--- src/rtl/sign_narrow_saturator_pkg.sv ---
// Shared narrowing constants: default widths, mode encodings and the signed
// range limits of a narrow two's-complement word.
package alu_pkg;

  localparam int DEF_IN_W  = 32;
  localparam int DEF_OUT_W = 15;
  localparam int DEF_CNT_W = 16;

  typedef enum logic {
    MODE_SAT  = 1'b0,
    MODE_WRAP = 1'b1
  } narrow_mode_e;

  // Largest positive value of an out_w-bit signed word, zero-padded to 32 bits.
  function automatic logic [31:0] sat_max(input int out_w);
    return 32'((64'd1 << (out_w - 1)) - 64'd1);
  endfunction

  // Bit pattern of the most negative out_w-bit signed word (sign bit only).
  function automatic logic [31:0] sat_min(input int out_w);
    return 32'(64'd1 << (out_w - 1));
  endfunction

endpackage

--- src/rtl/sign_narrow_saturator_core.sv ---
// Combinational narrowing of one wide two's-complement value: detects whether
// it fits in OUT_W bits and either clamps or truncates when it does not.
module sat_narrow_core
  import alu_pkg::*;
#(
  parameter int IN_W  = DEF_IN_W,
  parameter int OUT_W = DEF_OUT_W
) (
  input  logic [IN_W-1:0]  in_data,
  input  logic             in_mode,
  output logic [OUT_W-1:0] out_data,
  output logic             ovf
);

  localparam logic [31:0] MAX_WIDE = sat_max(OUT_W);
  localparam logic [31:0] MIN_WIDE = sat_min(OUT_W);

  logic [OUT_W-1:0]    max_val;
  logic [OUT_W-1:0]    min_val;
  logic [IN_W-OUT_W:0] upper;
  logic                fit;

  assign max_val = MAX_WIDE[OUT_W-1:0];
  assign min_val = MIN_WIDE[OUT_W-1:0];

  // The value fits when every bit from the narrow sign bit upward agrees.
  assign upper = in_data[IN_W-1:OUT_W-1];
  assign fit   = (&upper) | ~(|upper);
  assign ovf   = ~fit;

  always_comb begin
    out_data = in_data[OUT_W-1:0];
    if (ovf && (in_mode == MODE_SAT)) begin
      out_data = in_data[IN_W-1] ? min_val : max_val;
    end
  end

endmodule

--- src/rtl/sign_narrow_saturator.sv ---
// Streaming 32->15 bit narrower with an output register plus one skid entry,
// and overflow statistics updated when a beat is accepted.
module sign_narrow_saturator
  import alu_pkg::*;
#(
  parameter int IN_W  = DEF_IN_W,
  parameter int OUT_W = DEF_OUT_W,
  parameter int CNT_W = DEF_CNT_W
) (
  input  logic             clk,
  input  logic             rst,
  input  logic             in_valid,
  output logic             in_ready,
  input  logic [IN_W-1:0]  in_data,
  input  logic             in_mode,
  output logic             out_valid,
  input  logic             out_ready,
  output logic [OUT_W-1:0] out_data,
  output logic             out_ovf,
  output logic             ovf_sticky,
  output logic [CNT_W-1:0] ovf_count,
  input  logic             clear_stats
);

  logic [OUT_W-1:0] core_data;
  logic             core_ovf;

  logic [OUT_W-1:0] out_data_reg,   out_data_next;
  logic             out_ovf_reg,    out_ovf_next;
  logic             out_valid_reg,  out_valid_next;
  logic [OUT_W-1:0] skid_data_reg,  skid_data_next;
  logic             skid_ovf_reg,   skid_ovf_next;
  logic             skid_valid_reg, skid_valid_next;
  logic [CNT_W-1:0] count_reg,      count_next;
  logic             sticky_reg,     sticky_next;

  logic accept;
  logic out_free;

  sat_narrow_core #(
    .IN_W  (IN_W),
    .OUT_W (OUT_W)
  ) u_core (
    .in_data  (in_data),
    .in_mode  (in_mode),
    .out_data (core_data),
    .ovf      (core_ovf)
  );

  // Readiness depends only on stored state, never on out_ready.
  assign in_ready = ~skid_valid_reg & ~rst;
  assign accept   = in_valid & in_ready;
  assign out_free = ~out_valid_reg | out_ready;

  always_comb begin
    out_data_next   = out_data_reg;
    out_ovf_next    = out_ovf_reg;
    out_valid_next  = out_valid_reg;
    skid_data_next  = skid_data_reg;
    skid_ovf_next   = skid_ovf_reg;
    skid_valid_next = skid_valid_reg;

    if (out_free) begin
      if (skid_valid_reg) begin
        // in_ready is low while skid is full, so no new beat competes here.
        out_data_next   = skid_data_reg;
        out_ovf_next    = skid_ovf_reg;
        out_valid_next  = 1'b1;
        skid_valid_next = 1'b0;
      end else if (accept) begin
        out_data_next  = core_data;
        out_ovf_next   = core_ovf;
        out_valid_next = 1'b1;
      end else begin
        out_valid_next = 1'b0;
      end
    end else if (accept) begin
      skid_data_next  = core_data;
      skid_ovf_next   = core_ovf;
      skid_valid_next = 1'b1;
    end
  end

  always_comb begin
    count_next  = count_reg;
    sticky_next = sticky_reg;
    if (accept && core_ovf) begin
      sticky_next = 1'b1;
      if (clear_stats) begin
        count_next = CNT_W'(1);
      end else if (~&count_reg) begin
        count_next = count_reg + CNT_W'(1);
      end
    end else if (clear_stats) begin
      count_next  = '0;
      sticky_next = 1'b0;
    end
  end

  always_ff @(posedge clk) begin
    if (rst) begin
      out_data_reg   <= '0;
      out_ovf_reg    <= 1'b0;
      out_valid_reg  <= 1'b0;
      skid_data_reg  <= '0;
      skid_ovf_reg   <= 1'b0;
      skid_valid_reg <= 1'b0;
      count_reg      <= '0;
      sticky_reg     <= 1'b0;
    end else begin
      out_data_reg   <= out_data_next;
      out_ovf_reg    <= out_ovf_next;
      out_valid_reg  <= out_valid_next;
      skid_data_reg  <= skid_data_next;
      skid_ovf_reg   <= skid_ovf_next;
      skid_valid_reg <= skid_valid_next;
      count_reg      <= count_next;
      sticky_reg     <= sticky_next;
    end
  end

  assign out_data   = out_data_reg;
  assign out_ovf    = out_ovf_reg;
  assign out_valid  = out_valid_reg;
  assign ovf_count  = count_reg;
  assign ovf_sticky = sticky_reg;

endmodule

--- config.mk ---
export PLATFORM = ihp-sg13g2
export DESIGN_NAME = sign_narrow_saturator
export DESIGN_NICKNAME = d
export VERILOG_FILES = /design/src/rtl/sign_narrow_saturator_pkg.sv /design/src/rtl/sign_narrow_saturator_core.sv /design/src/rtl/sign_narrow_saturator.sv
export SDC_FILE = /design/constraint.sdc
export NUM_CORES = 1
export LEC_CHECK = 0
export BUFFER_PORTS_ARGS = -buffer_cell sg13g2_buf_2
export CAP_MARGIN = 40
export CORE_MARGIN = 18
export CORE_UTILIZATION = 45
export DETAILED_ROUTE_END_ITERATION = 10
export PLACE_DENSITY = 0.7
export SYNTH_ARGS = -nofsm -noshare
export SYNTH_HDL_FRONTEND = slang
export SYNTH_SLANG_ARGS = --single-unit
--- constraint.sdc ---
create_clock -name clk -period 1.75 [get_ports clk]
set_input_delay 0.0875 -clock clk [delete_from_list [all_inputs] [get_ports clk]]
set_output_delay 0.0875 -clock clk [all_outputs]
set_load 0.05 [all_outputs]
==> metrics.txt, run 1 <==
n_diodes=0; power per cell area=378 nW/µm²; Post-Route WL=10,300 µm; CP bufs+invs=1; largest fanout on the critical path=8; Placed Area=5900 µm²; gp weighted congestion=0.580; sequential share of the synthesized area=51.0%; vias in the first global route=2,626; DP Cell Count=423; root buffer cell=buf_4; Rel. slew slack=83.7%; via count=2,534; first-pass GRT wire length=16,400 µm; Synth-to-Final Area Change=23.7%; final instance area=6060 µm²; CP startpoint=ovf_count[0]; CTS buffer count=9; post-route ant nets=0; Min-Delay Startpoint=in_valid; final core occ=57.2%; Final Hold Vio Count=0; H-tree levels=3; initial antenna violation count=0; most frequent cells in the layout=72 x buf_2, 52 x a21oi_1, 51 x dfrbpq_1, 51 x tiehi, 40 x o21ai_1; crit path time final=1.61 ns; Initial Utilization=46.3%; crit path launch type=flop; postcts setup bufs=0; Hold Buf Count CTS=0; Power Total=2.29 mW; arrival time worst endpoint=1.72 ns; status=finished clean; period utilization=91.9%; Tap Count=0; Register-to-Register Path Depth=7; Finish-stage setup viols=0; DRT Pass-1 Iters=4; CTS tree=built; worst hold path stage count=3; Syn. warnings=1; largest net degree at the start of global routing=9; Nets=472; Slew Limit Fails=0; Largest register FFs=16; total gr overflow=0; Detailed Route Iter0 Violations=211; core area=10,600 µm²; crit path max-delay cell type=dfrbpq_1; die height=140 µm; port buffer count=72; P_leak=304 nW; max-fanout violation count=0; HP Class=input pin to flop; CTS-repair resized insts=0; RSZ-0062 raised after global routing=no; maximum clock rate=622 MHz; IO Count=73; origin of the critical flop-to-flop path=ovf_count[0]; slew at the pin with the worst max-slew slack=0.408 ns; # Max-Cap Violations=0; worst vdd ir=3340 µV; Via density=5.80; Crit. End Element=flop; GR Util All Layers=7.42%; layout cell share with drive strength beyond 1=20.4%; DRC=0; Sink Count=51; clock buffer depth=2; std cell rows=27; cell family with the largest share of critical-path delay=simple AND/OR/NAND/NOR gates; Crit path required time=1.86 ns; Syn Area/Cell=16.5 µm²; Post-Layout Cell Count=437; synth unique cells=33; Levels on crit path=7; Clock transition at path regs=0.05 ns; Die W=140 µm; Synth Register Bits=51; Avg WL per Cell=23.6 µm; setup TNS=0 ns; crit-path max cell delay=0.27 ns; synthesized cell area=4900 µm²; Setup Skew=0.00663 ns; Clock Latency Late Sink=0.23 ns; Synth Instances=296; hpwl dp=8060 µm; ordered list of cells on the worst path=and3_2, and4_1, nand4_1, buf_1, nand3_1, nor2_1, mux2_1; most common cell after layout, fill and taps aside=buf_2; Crit Path Class=flop to flop; die area=19,700 µm²
## where the power goes
group          total [mW]  switching [mW]  internal, mW
Sequential           1.62          0.0142          1.61
Clock               0.455           0.257         0.198
Combinational       0.212           0.143        0.0690
## layout make-up
class / instances / area [µm²]
Clock inverter: 5 / 27.2
Inverter: 9 / 50.8
Tie cell: 51 / 370
Multi-Input combinational cell: 212 / 2120
Sequential cell: 51 / 2500
Timing Repair Buffer: 100 / 856
Clock buffer: 9 / 131
Fill cell: 611 / 4530
## layer usage
layer	up-vias	wire [µm]	GRT usage [%]
Metal1	1344	-	-
Metal2	1129	5440	18.7
Metal3	61	4610	11.8
Metal4	0	266	0
Metal5	-	0	0
## worst paths after layout
| check | end | slack (ns) |
|---|---|---|
| hold reg to reg | ovf_count[15] | 0.31 |
| setup reg to reg | ovf_count[1] | 0.14 |
| setup / recovery | ovf_count[1] | 0.14 |
| hold / removal | out_valid | 0.09 |
## cells in the mapped netlist
cell	number	area [µm²]
buf_1	15	109
nor2b_1	2	18.1
buf_8	1	23.6
nand2b_1	1	9.07
nand2_2	3	32.7
and4_1	4	58.1
buf_4	4	58.1
dfrbpq_1	51	2500
and2_1	5	45.4
nor2_2	1	10.9
nor2_1	14	102
a21oi_1	52	472
nor4_1	3	32.7
o21ai_1	40	363
and3_2	1	12.7
a221oi_1	15	218
a21o_1	7	88.9
nand4_1	11	120
or4_1	1	14.5
nor3_2	1	16.3
buf_2	3	27.2
nand2_1	22	160
inv_1	8	43.5
xor2_1	5	72.6
a22oi_1	1	10.8
and3_1	2	25.4
nand2b_2	1	14.5
nor3_1	10	90.7
nand3_1	4	36.3
inv_2	1	7.26
tiehi	1	7.26
or2_1	1	9.07
mux2_1	5	90.7
## stage by stage
step	setup slack (ns)	hold slack (ns)
after floorplan	0.230	0.226
after global placement	0.161	0.293
after detailed placement	0.169	0.296
after CTS	0.154	0.0806
after global routing	0.0153	0.0885
final	0.141	0.0943
## worst min-delay path: cells and delay by family
| family | cells | cell delay (ns) |
|---|---|---|
| AOI/OAI and AO/OA | 1 | 0.07 |
| and+or+nand+nor | 1 | 0.04 |
| buffers and inverters | 1 | 0.06 |
## kinds of logic after synthesis
logic type | Yosys count | share of synthesized area (%)
buffers and inverters | 32 | 5.48
flip-flops | 51 | 51.0
multiplexers | 5 | 1.85
AND/OR/NAND/NOR | 87 | 16.5
AO/OA/AOI/OAI | 115 | 23.5
XOR/XNOR | 5 | 1.48
other | 1 | 0.148
Power figures use the tool's default switching activity.
==> run 2, diff against run 1 <==
Settings changed: CTS_CLUSTER_SIZE set to 4, RECOVER_POWER set to 100.
==> run 2 against run 1 <==
Net effect: first-iteration DRC count shrank 10%; largest cell class unchanged; register-to-register slack about the same; fmax down 0.16%; critical path type unchanged; flip-flop and latch count unchanged; design area is 1.2% lower; setup slack got worse by 0.0025 ns; count of clock-buffer cells in the layout unchanged; die area unchanged.
==> metrics.txt, run 2 (same netlist as run 1, synthesis figures left out) <==
status=finished clean; worst vdd ir=3340 µV (about the same); power per cell area=382 nW/µm² (+0.95%); crit path time final=1.61 ns (+0.00250 ns); IO Count=73 (unchanged); Via density=5.80 (unchanged); layout cell share with drive strength beyond 1=11.7% (-8.7 points); DRT Pass-1 Iters=4 (unchanged); post-route ant nets=0 (unchanged); Die W=140 µm (unchanged); DRC=0 (unchanged); Clock Latency Late Sink=0.23 ns (about the same); Sink Count=51 (unchanged); most frequent cells in the layout=64 x buf_1, 52 x a21oi_1, 51 x dfrbpq_1, 51 x tiehi, 40 x o21ai_1; Initial Utilization=46.3% (unchanged); gp weighted congestion=0.580 (unchanged); postcts setup bufs=0 (unchanged); initial antenna violation count=0 (unchanged); vias in the first global route=2,626 (unchanged); CTS tree=built; die area=19,700 µm² (unchanged); Largest register FFs=16 (unchanged); RSZ-0062 raised after global routing=no; via count=2,534 (unchanged); largest fanout on the critical path=8 (unchanged); root buffer cell=buf_4; origin of the critical flop-to-flop path=ovf_count[0]; Finish-stage setup viols=0 (unchanged); H-tree levels=3 (unchanged); hpwl dp=8060 µm (unchanged); Nets=472 (unchanged); # Max-Cap Violations=0 (unchanged); register-to-register setup slack=0.14 ns (about the same); Tap Count=0 (unchanged); CTS buffer count=9 (unchanged); Crit Path Class=flop to flop; Avg WL per Cell=23.5 µm (-0.53%); Setup Skew=0.00662 ns (-0.00000285 ns); crit path launch type=flop; slew at the pin with the worst max-slew slack=0.405 ns (-0.00313 ns); Crit. End Element=flop; Rel. slew slack=83.9% (+0.12 points); Final Hold Vio Count=0 (unchanged); GR Util All Layers=7.42% (unchanged); most common cell after layout, fill and taps aside=buf_1; Detailed Route Iter0 Violations=190 (-10%); die height=140 µm (unchanged); reg2reg end=ovf_count[1]; arrival time worst endpoint=1.73 ns (about the same); CTS-repair resized insts=0 (unchanged); std cell rows=27 (unchanged); Synth-to-Final Area Change=22.2%; CP endpoint=ovf_count[1]; Crit path required time=1.86 ns (about the same); Post-Route WL=10,300 µm (-0.53%); Hold Buf Count CTS=0 (unchanged); Clock transition at path regs=0.05 ns (about the same); n_diodes=0 (unchanged); P_leak=303 nW (-0.16%); core area=10,600 µm² (unchanged); Register-to-Register Path Depth=7 (unchanged); Slew Limit Fails=0 (unchanged); CP startpoint=ovf_count[0]; max-fanout violation count=0 (unchanged); HP Class=input pin to flop; port buffer count=72 (unchanged); setup TNS=0 ns (unchanged); total gr overflow=0 (unchanged); clock buffer depth=2 (unchanged); Power Total=2.28 mW (-0.29%); period utilization=92.1% (+0.14 points); largest net degree at the start of global routing=9 (unchanged); maximum clock rate=621 MHz (-0.16%); first-pass GRT wire length=16,400 µm (unchanged)
==> run 2: cell count changes in the layout (fill, tap and decap cells not counted) <==
cell and delta:
buf_1 +36, buf_2 -36, nand2_1 +1, nand2_2 -1, nand2b_1 +1, nand2b_2 -1
==> run 2: how the worst min path moves through the flow <==
stage                  from  cells past startpoint                to
3_5_place_dp   out_data[14]                      2      out_data[14]
5_1_grt          in_data[9]                      3  skid_data_reg[9]
6_report           in_valid                      3         out_valid
2_1_floorplan      in_valid                      2    skid_valid_reg
4_1_cts            in_valid                      3         out_valid
3_3_place_gp   out_data[14]                      2      out_data[14]
==> run 2: final cells by class <==
cell class / count / area, µm²
Tie cell: 51 / 370
Multi-Input combinational cell: 212 / 2110
Timing Repair Buffer: 100 / 791
Inverter: 9 / 50.8
Clock buffer: 9 / 131
Fill cell: 622 / 4600
Sequential cell: 51 / 2500
Clock inverter: 5 / 27.2
==> run 2: through the flow <==
step	worst slack [ns]	instance area [µm²]	hold WS, ns	cells	util, %
4_1_cts	0.154	6060	0.0806	437	57.2
3_3_place_gp	0.161	5900	0.293	423	55.7
5_1_grt	0.0178	5980	0.0885	437	56.5
3_5_place_dp	0.169	5900	0.296	423	55.7
6_report	0.139	5980	0.0954	437	56.5
2_1_floorplan	0.230	5260	0.226	346	-
==> run 2: critical path, stage by stage (launching register included) <==
cell      delay (ns)
dfrbpq_1        0.26
and3_2          0.21
and4_1          0.26
nand4_1         0.19
buf_1           0.18
nand3_1         0.18
nor2_1          0.09
mux2_1          0.13
==> run 2: where the power goes <==
group | internal [mW] | switching (mW) | total (mW)
logic | 0.0633 | 0.143 | 0.206
registers | 1.61 | 0.0137 | 1.62
clock network | 0.198 | 0.257 | 0.456
total | 1.87 | 0.413 | 2.28
==> run 2: metal layers <==
layer | track usage, % | routed length [µm] | vias to the layer above | part of all wire (%)
Metal1 | - | - | 1343 | -
Metal2 | 18.7 | 5190 | 1112 | 51
Metal3 | 11.8 | 4610 | 79 | 45
Metal4 | 0 | 454 | 0 | 4.4
Metal5 | 0 | 0 | - | 0
==> run 3, diff against run 2 <==
Settings changed: ABC_AREA set to 1.
==> run 3 against run 2 <==
Net effect: routed wire length is 1.6% lower; register-to-register slack worse by 0.03 ns; sequential share of layout area is 0.86 points lower; count of clock-buffer cells in the layout stayed put; global-route usage is 0.20 points lower; largest power group unchanged; first-iteration DRC count is 2.6% higher; final cell count is 9.6% higher; power is 1.1% higher; clock skew is 0.0025 ns lower; critical endpoint is now ovf_count[7]; fmax is 1.6% lower.
==> metrics.txt, run 3 <==
status=finished clean; synth unique cells=21 (-36%); Syn. warnings=1 (unchanged); port buffer count=72 (unchanged); maximum clock rate=611 MHz (-1.6%); ordered list of cells on the worst path=nand2_2, nor3_2, nand4_1, nor3_2, nand4_1, nor3_2, nand3_1, nand2_2, buf_4, nand2_1, a21oi_1; reg2reg end=ovf_count[7]; hpwl dp=8110 µm (+0.59%); period utilization=93.6% (+1.5 points); cell family with the largest share of critical-path delay=simple AND/OR/NAND/NOR gates; most frequent cell after synthesis=a21oi_1; CP startpoint=ovf_count[0]; Die W=140 µm (-0.14%); vias in the first global route=2,569 (-2.2%); Levels on crit path=11 (+4); P_leak=296 nW (-2.4%); Register-to-Register Path Depth=11 (+4); Crit path top cell by count=nor3_2; Slew Limit Fails=0 (unchanged); die area=19,600 µm² (-0.28%); Crit. End Element=flop; layout cell share with drive strength beyond 1=14.8% (+3.2 points); DRT Pass-1 Iters=4 (unchanged); Synth Instances=326 (+10%); crit path max-delay cell type=dfrbpq_1; synthesized cell area=4880 µm² (-0.37%); Top FF cell, synth=dfrbpq_1; Tap Count=0 (unchanged); GR Util All Layers=7.22% (-0.20 points); Final Hold Vio Count=0 (unchanged); final core occ=57.8% (+1.2 points); most frequent cells in the layout=73 x a21oi_1, 66 x buf_1, 51 x tiehi, 50 x dfrbpq_1, 45 x inv_1; largest fanout on the critical path=6 (-2); crit path time final=1.64 ns (+0.0259 ns); CP endpoint=ovf_count[7]; Crit Path Class=flop to flop; Finish-stage setup viols=0 (unchanged); CTS tree=built; Rel. slew slack=89.9% (+6.0 points); Power Total=2.31 mW (+1.1%); worst vdd ir=5290 µV (+59%); CTS buffer count=9 (unchanged); gp weighted congestion=0.549 (-5.2%); slew at the pin with the worst max-slew slack=0.254 ns (-0.151 ns); Via density=5.44 (-6.1%); DRC=0 (unchanged); origin of the critical flop-to-flop path=ovf_count[0]; first-pass GRT wire length=16,000 µm (-2.8%); core area=10,600 µm² (unchanged); std cell rows=27 (unchanged); # Max-Cap Violations=0 (unchanged); HP Class=input pin to flop; Clock Latency Late Sink=0.23 ns (about the same); n_diodes=0 (unchanged); cell accounting for the most synthesized area=dfrbpq_1; largest net degree at the start of global routing=9 (unchanged); Synth Register Bits=51 (unchanged); Post-Route WL=10,100 µm (-1.6%); most common cell after layout, fill and taps aside=a21oi_1; crit path launch type=flop; power per cell area=378 nW/µm² (-1.1%); Largest register FFs=16 (unchanged); sequential share of the synthesized area=51.2% (+0.19 points); Synth top cells by count=73 x a21oi_1, 51 x dfrbpq_1, 40 x inv_1; initial antenna violation count=0 (unchanged); Synth-to-Final Area Change=25.3%; Setup Skew=0.00414 ns (-0.00248 ns); die height=140 µm (-0.14%); Syn Area/Cell=15.0 µm² (-9.5%); crit-path max cell delay=0.22 ns (-0.04 ns); Crit path required time=1.85 ns (about the same); max-fanout violation count=0 (unchanged); Initial Utilization=46.1% (-0.17 points); via count=2,608 (+2.9%); register-to-register setup slack=0.11 ns (-0.03 ns); largest cells by area after synthesis=dfrbpq_1 51%, a21oi_1 14%, o21ai_1 6.5%, inv_1 4.5%, nand2b_1 3.5%; Nets=514 (+8.9%); root buffer cell=buf_4; Detailed Route Iter0 Violations=195 (+2.6%); Clock transition at path regs=0.05 ns (about the same); worst hold path stage count=3 (unchanged); CP bufs+invs=1 (unchanged); Sink Count=51 (unchanged); H-tree levels=3 (unchanged); post-route ant nets=0 (unchanged); total gr overflow=0 (unchanged); Avg WL per Cell=21.1 µm (-10%); arrival time worst endpoint=1.74 ns (about the same); IO Count=73 (unchanged); clock buffer depth=2 (unchanged); top-area cell type share of the netlist area=51.2% (+0.19 points)
[run 3: cell count changes in the layout (fill, tap and decap cells not counted), moves of 6 or more]
cell,before,now
nand2b_1,2,19
nor3_1,10,4
inv_1,13,45
nand3_1,4,14
a21oi_2,0,8
nand2_2,2,10
a21o_1,7,0
a221oi_1,15,0
a21oi_1,52,73
[run 3: worst min-delay path by stage]
stage	slack, ns	startpoint	to
2_1_floorplan	0.22	clear_stats	ovf_count[0]
3_3_place_gp	0.30	ovf_count[2]	ovf_count[2]
3_5_place_dp	0.31	ovf_count[8]	ovf_count[8]
4_1_cts	0.07	clear_stats	ovf_count[0]
5_1_grt	0.08	in_data[8]	skid_data_reg[8]
6_report	0.09	clear_stats	ovf_count[0]
[run 3: routing by layer]
metal | vias to the layer above | GRT usage [%] | routed length, µm
Metal1 | 1385 | - | -
Metal2 | 1171 | 18.9 | 5360
Metal3 | 50 | 10.8 | 4430
Metal4 | 2 | 0.168 | 311
Metal5 | - | 0 | 1
[run 3: stage by stage]
step / hold WS, ns / instances / instance area, µm² / setup TNS [ns] / setup WS [ns]
6_report: 0.0888 / 479 / 6110 / 0 / 0.113
5_1_grt: 0.0773 / 479 / 6110 / -0.0407 / -0.0196
4_1_cts: 0.0749 / 473 / 6120 / 0 / 0.0292
3_5_place_dp: 0.311 / 459 / 5960 / 0 / 0.0572
3_3_place_gp: 0.299 / 459 / 5960 / 0 / 0.173
2_1_floorplan: 0.221 / 376 / 5240 / 0 / 0.00845
[run 3: area by class of cell]
class,instances,area (µm²)
clock inverters,5,27.2
repair buffers,106,853
flip-flops and latches,51,2500
tie cells,51,370
clock buffers,9,131
fillers,634,4470
multi-input cells,217,2010
inverters,40,218
[run 3: kinds of logic (layout without fill, tap and decap cells)]
logic type	Yosys count	count (layout)	synth area share, %
other cells	1	51	0.149
buf+inv	57	160	7.36
compound gates	116	116	22.5
simple gates	101	101	18.8
flops	51	51	51.2
[run 3: report_power, final]
group	switching [mW]	internal [mW]
sequential	0.0131	1.62
clock	0.250	0.198
combinational	0.160	0.0700
total	0.423	1.88
[run 3: worst min-delay path: cells and delay by family]
| family | cells | cell delay (ns) |
|---|---|---|
| AO/OA/AOI/OAI | 1 | 0.06 |
| buffers and inverters | 1 | 0.07 |
| AND/OR/NAND/NOR | 1 | 0.04 |
[run 3: what timing repair did]
item	CTS	global route
setup buffers	0	6
hold endpoints to repair	0	0
hold buffers	0	0
gates resized for setup	0	4
endpoints found under the setup margin	0	11
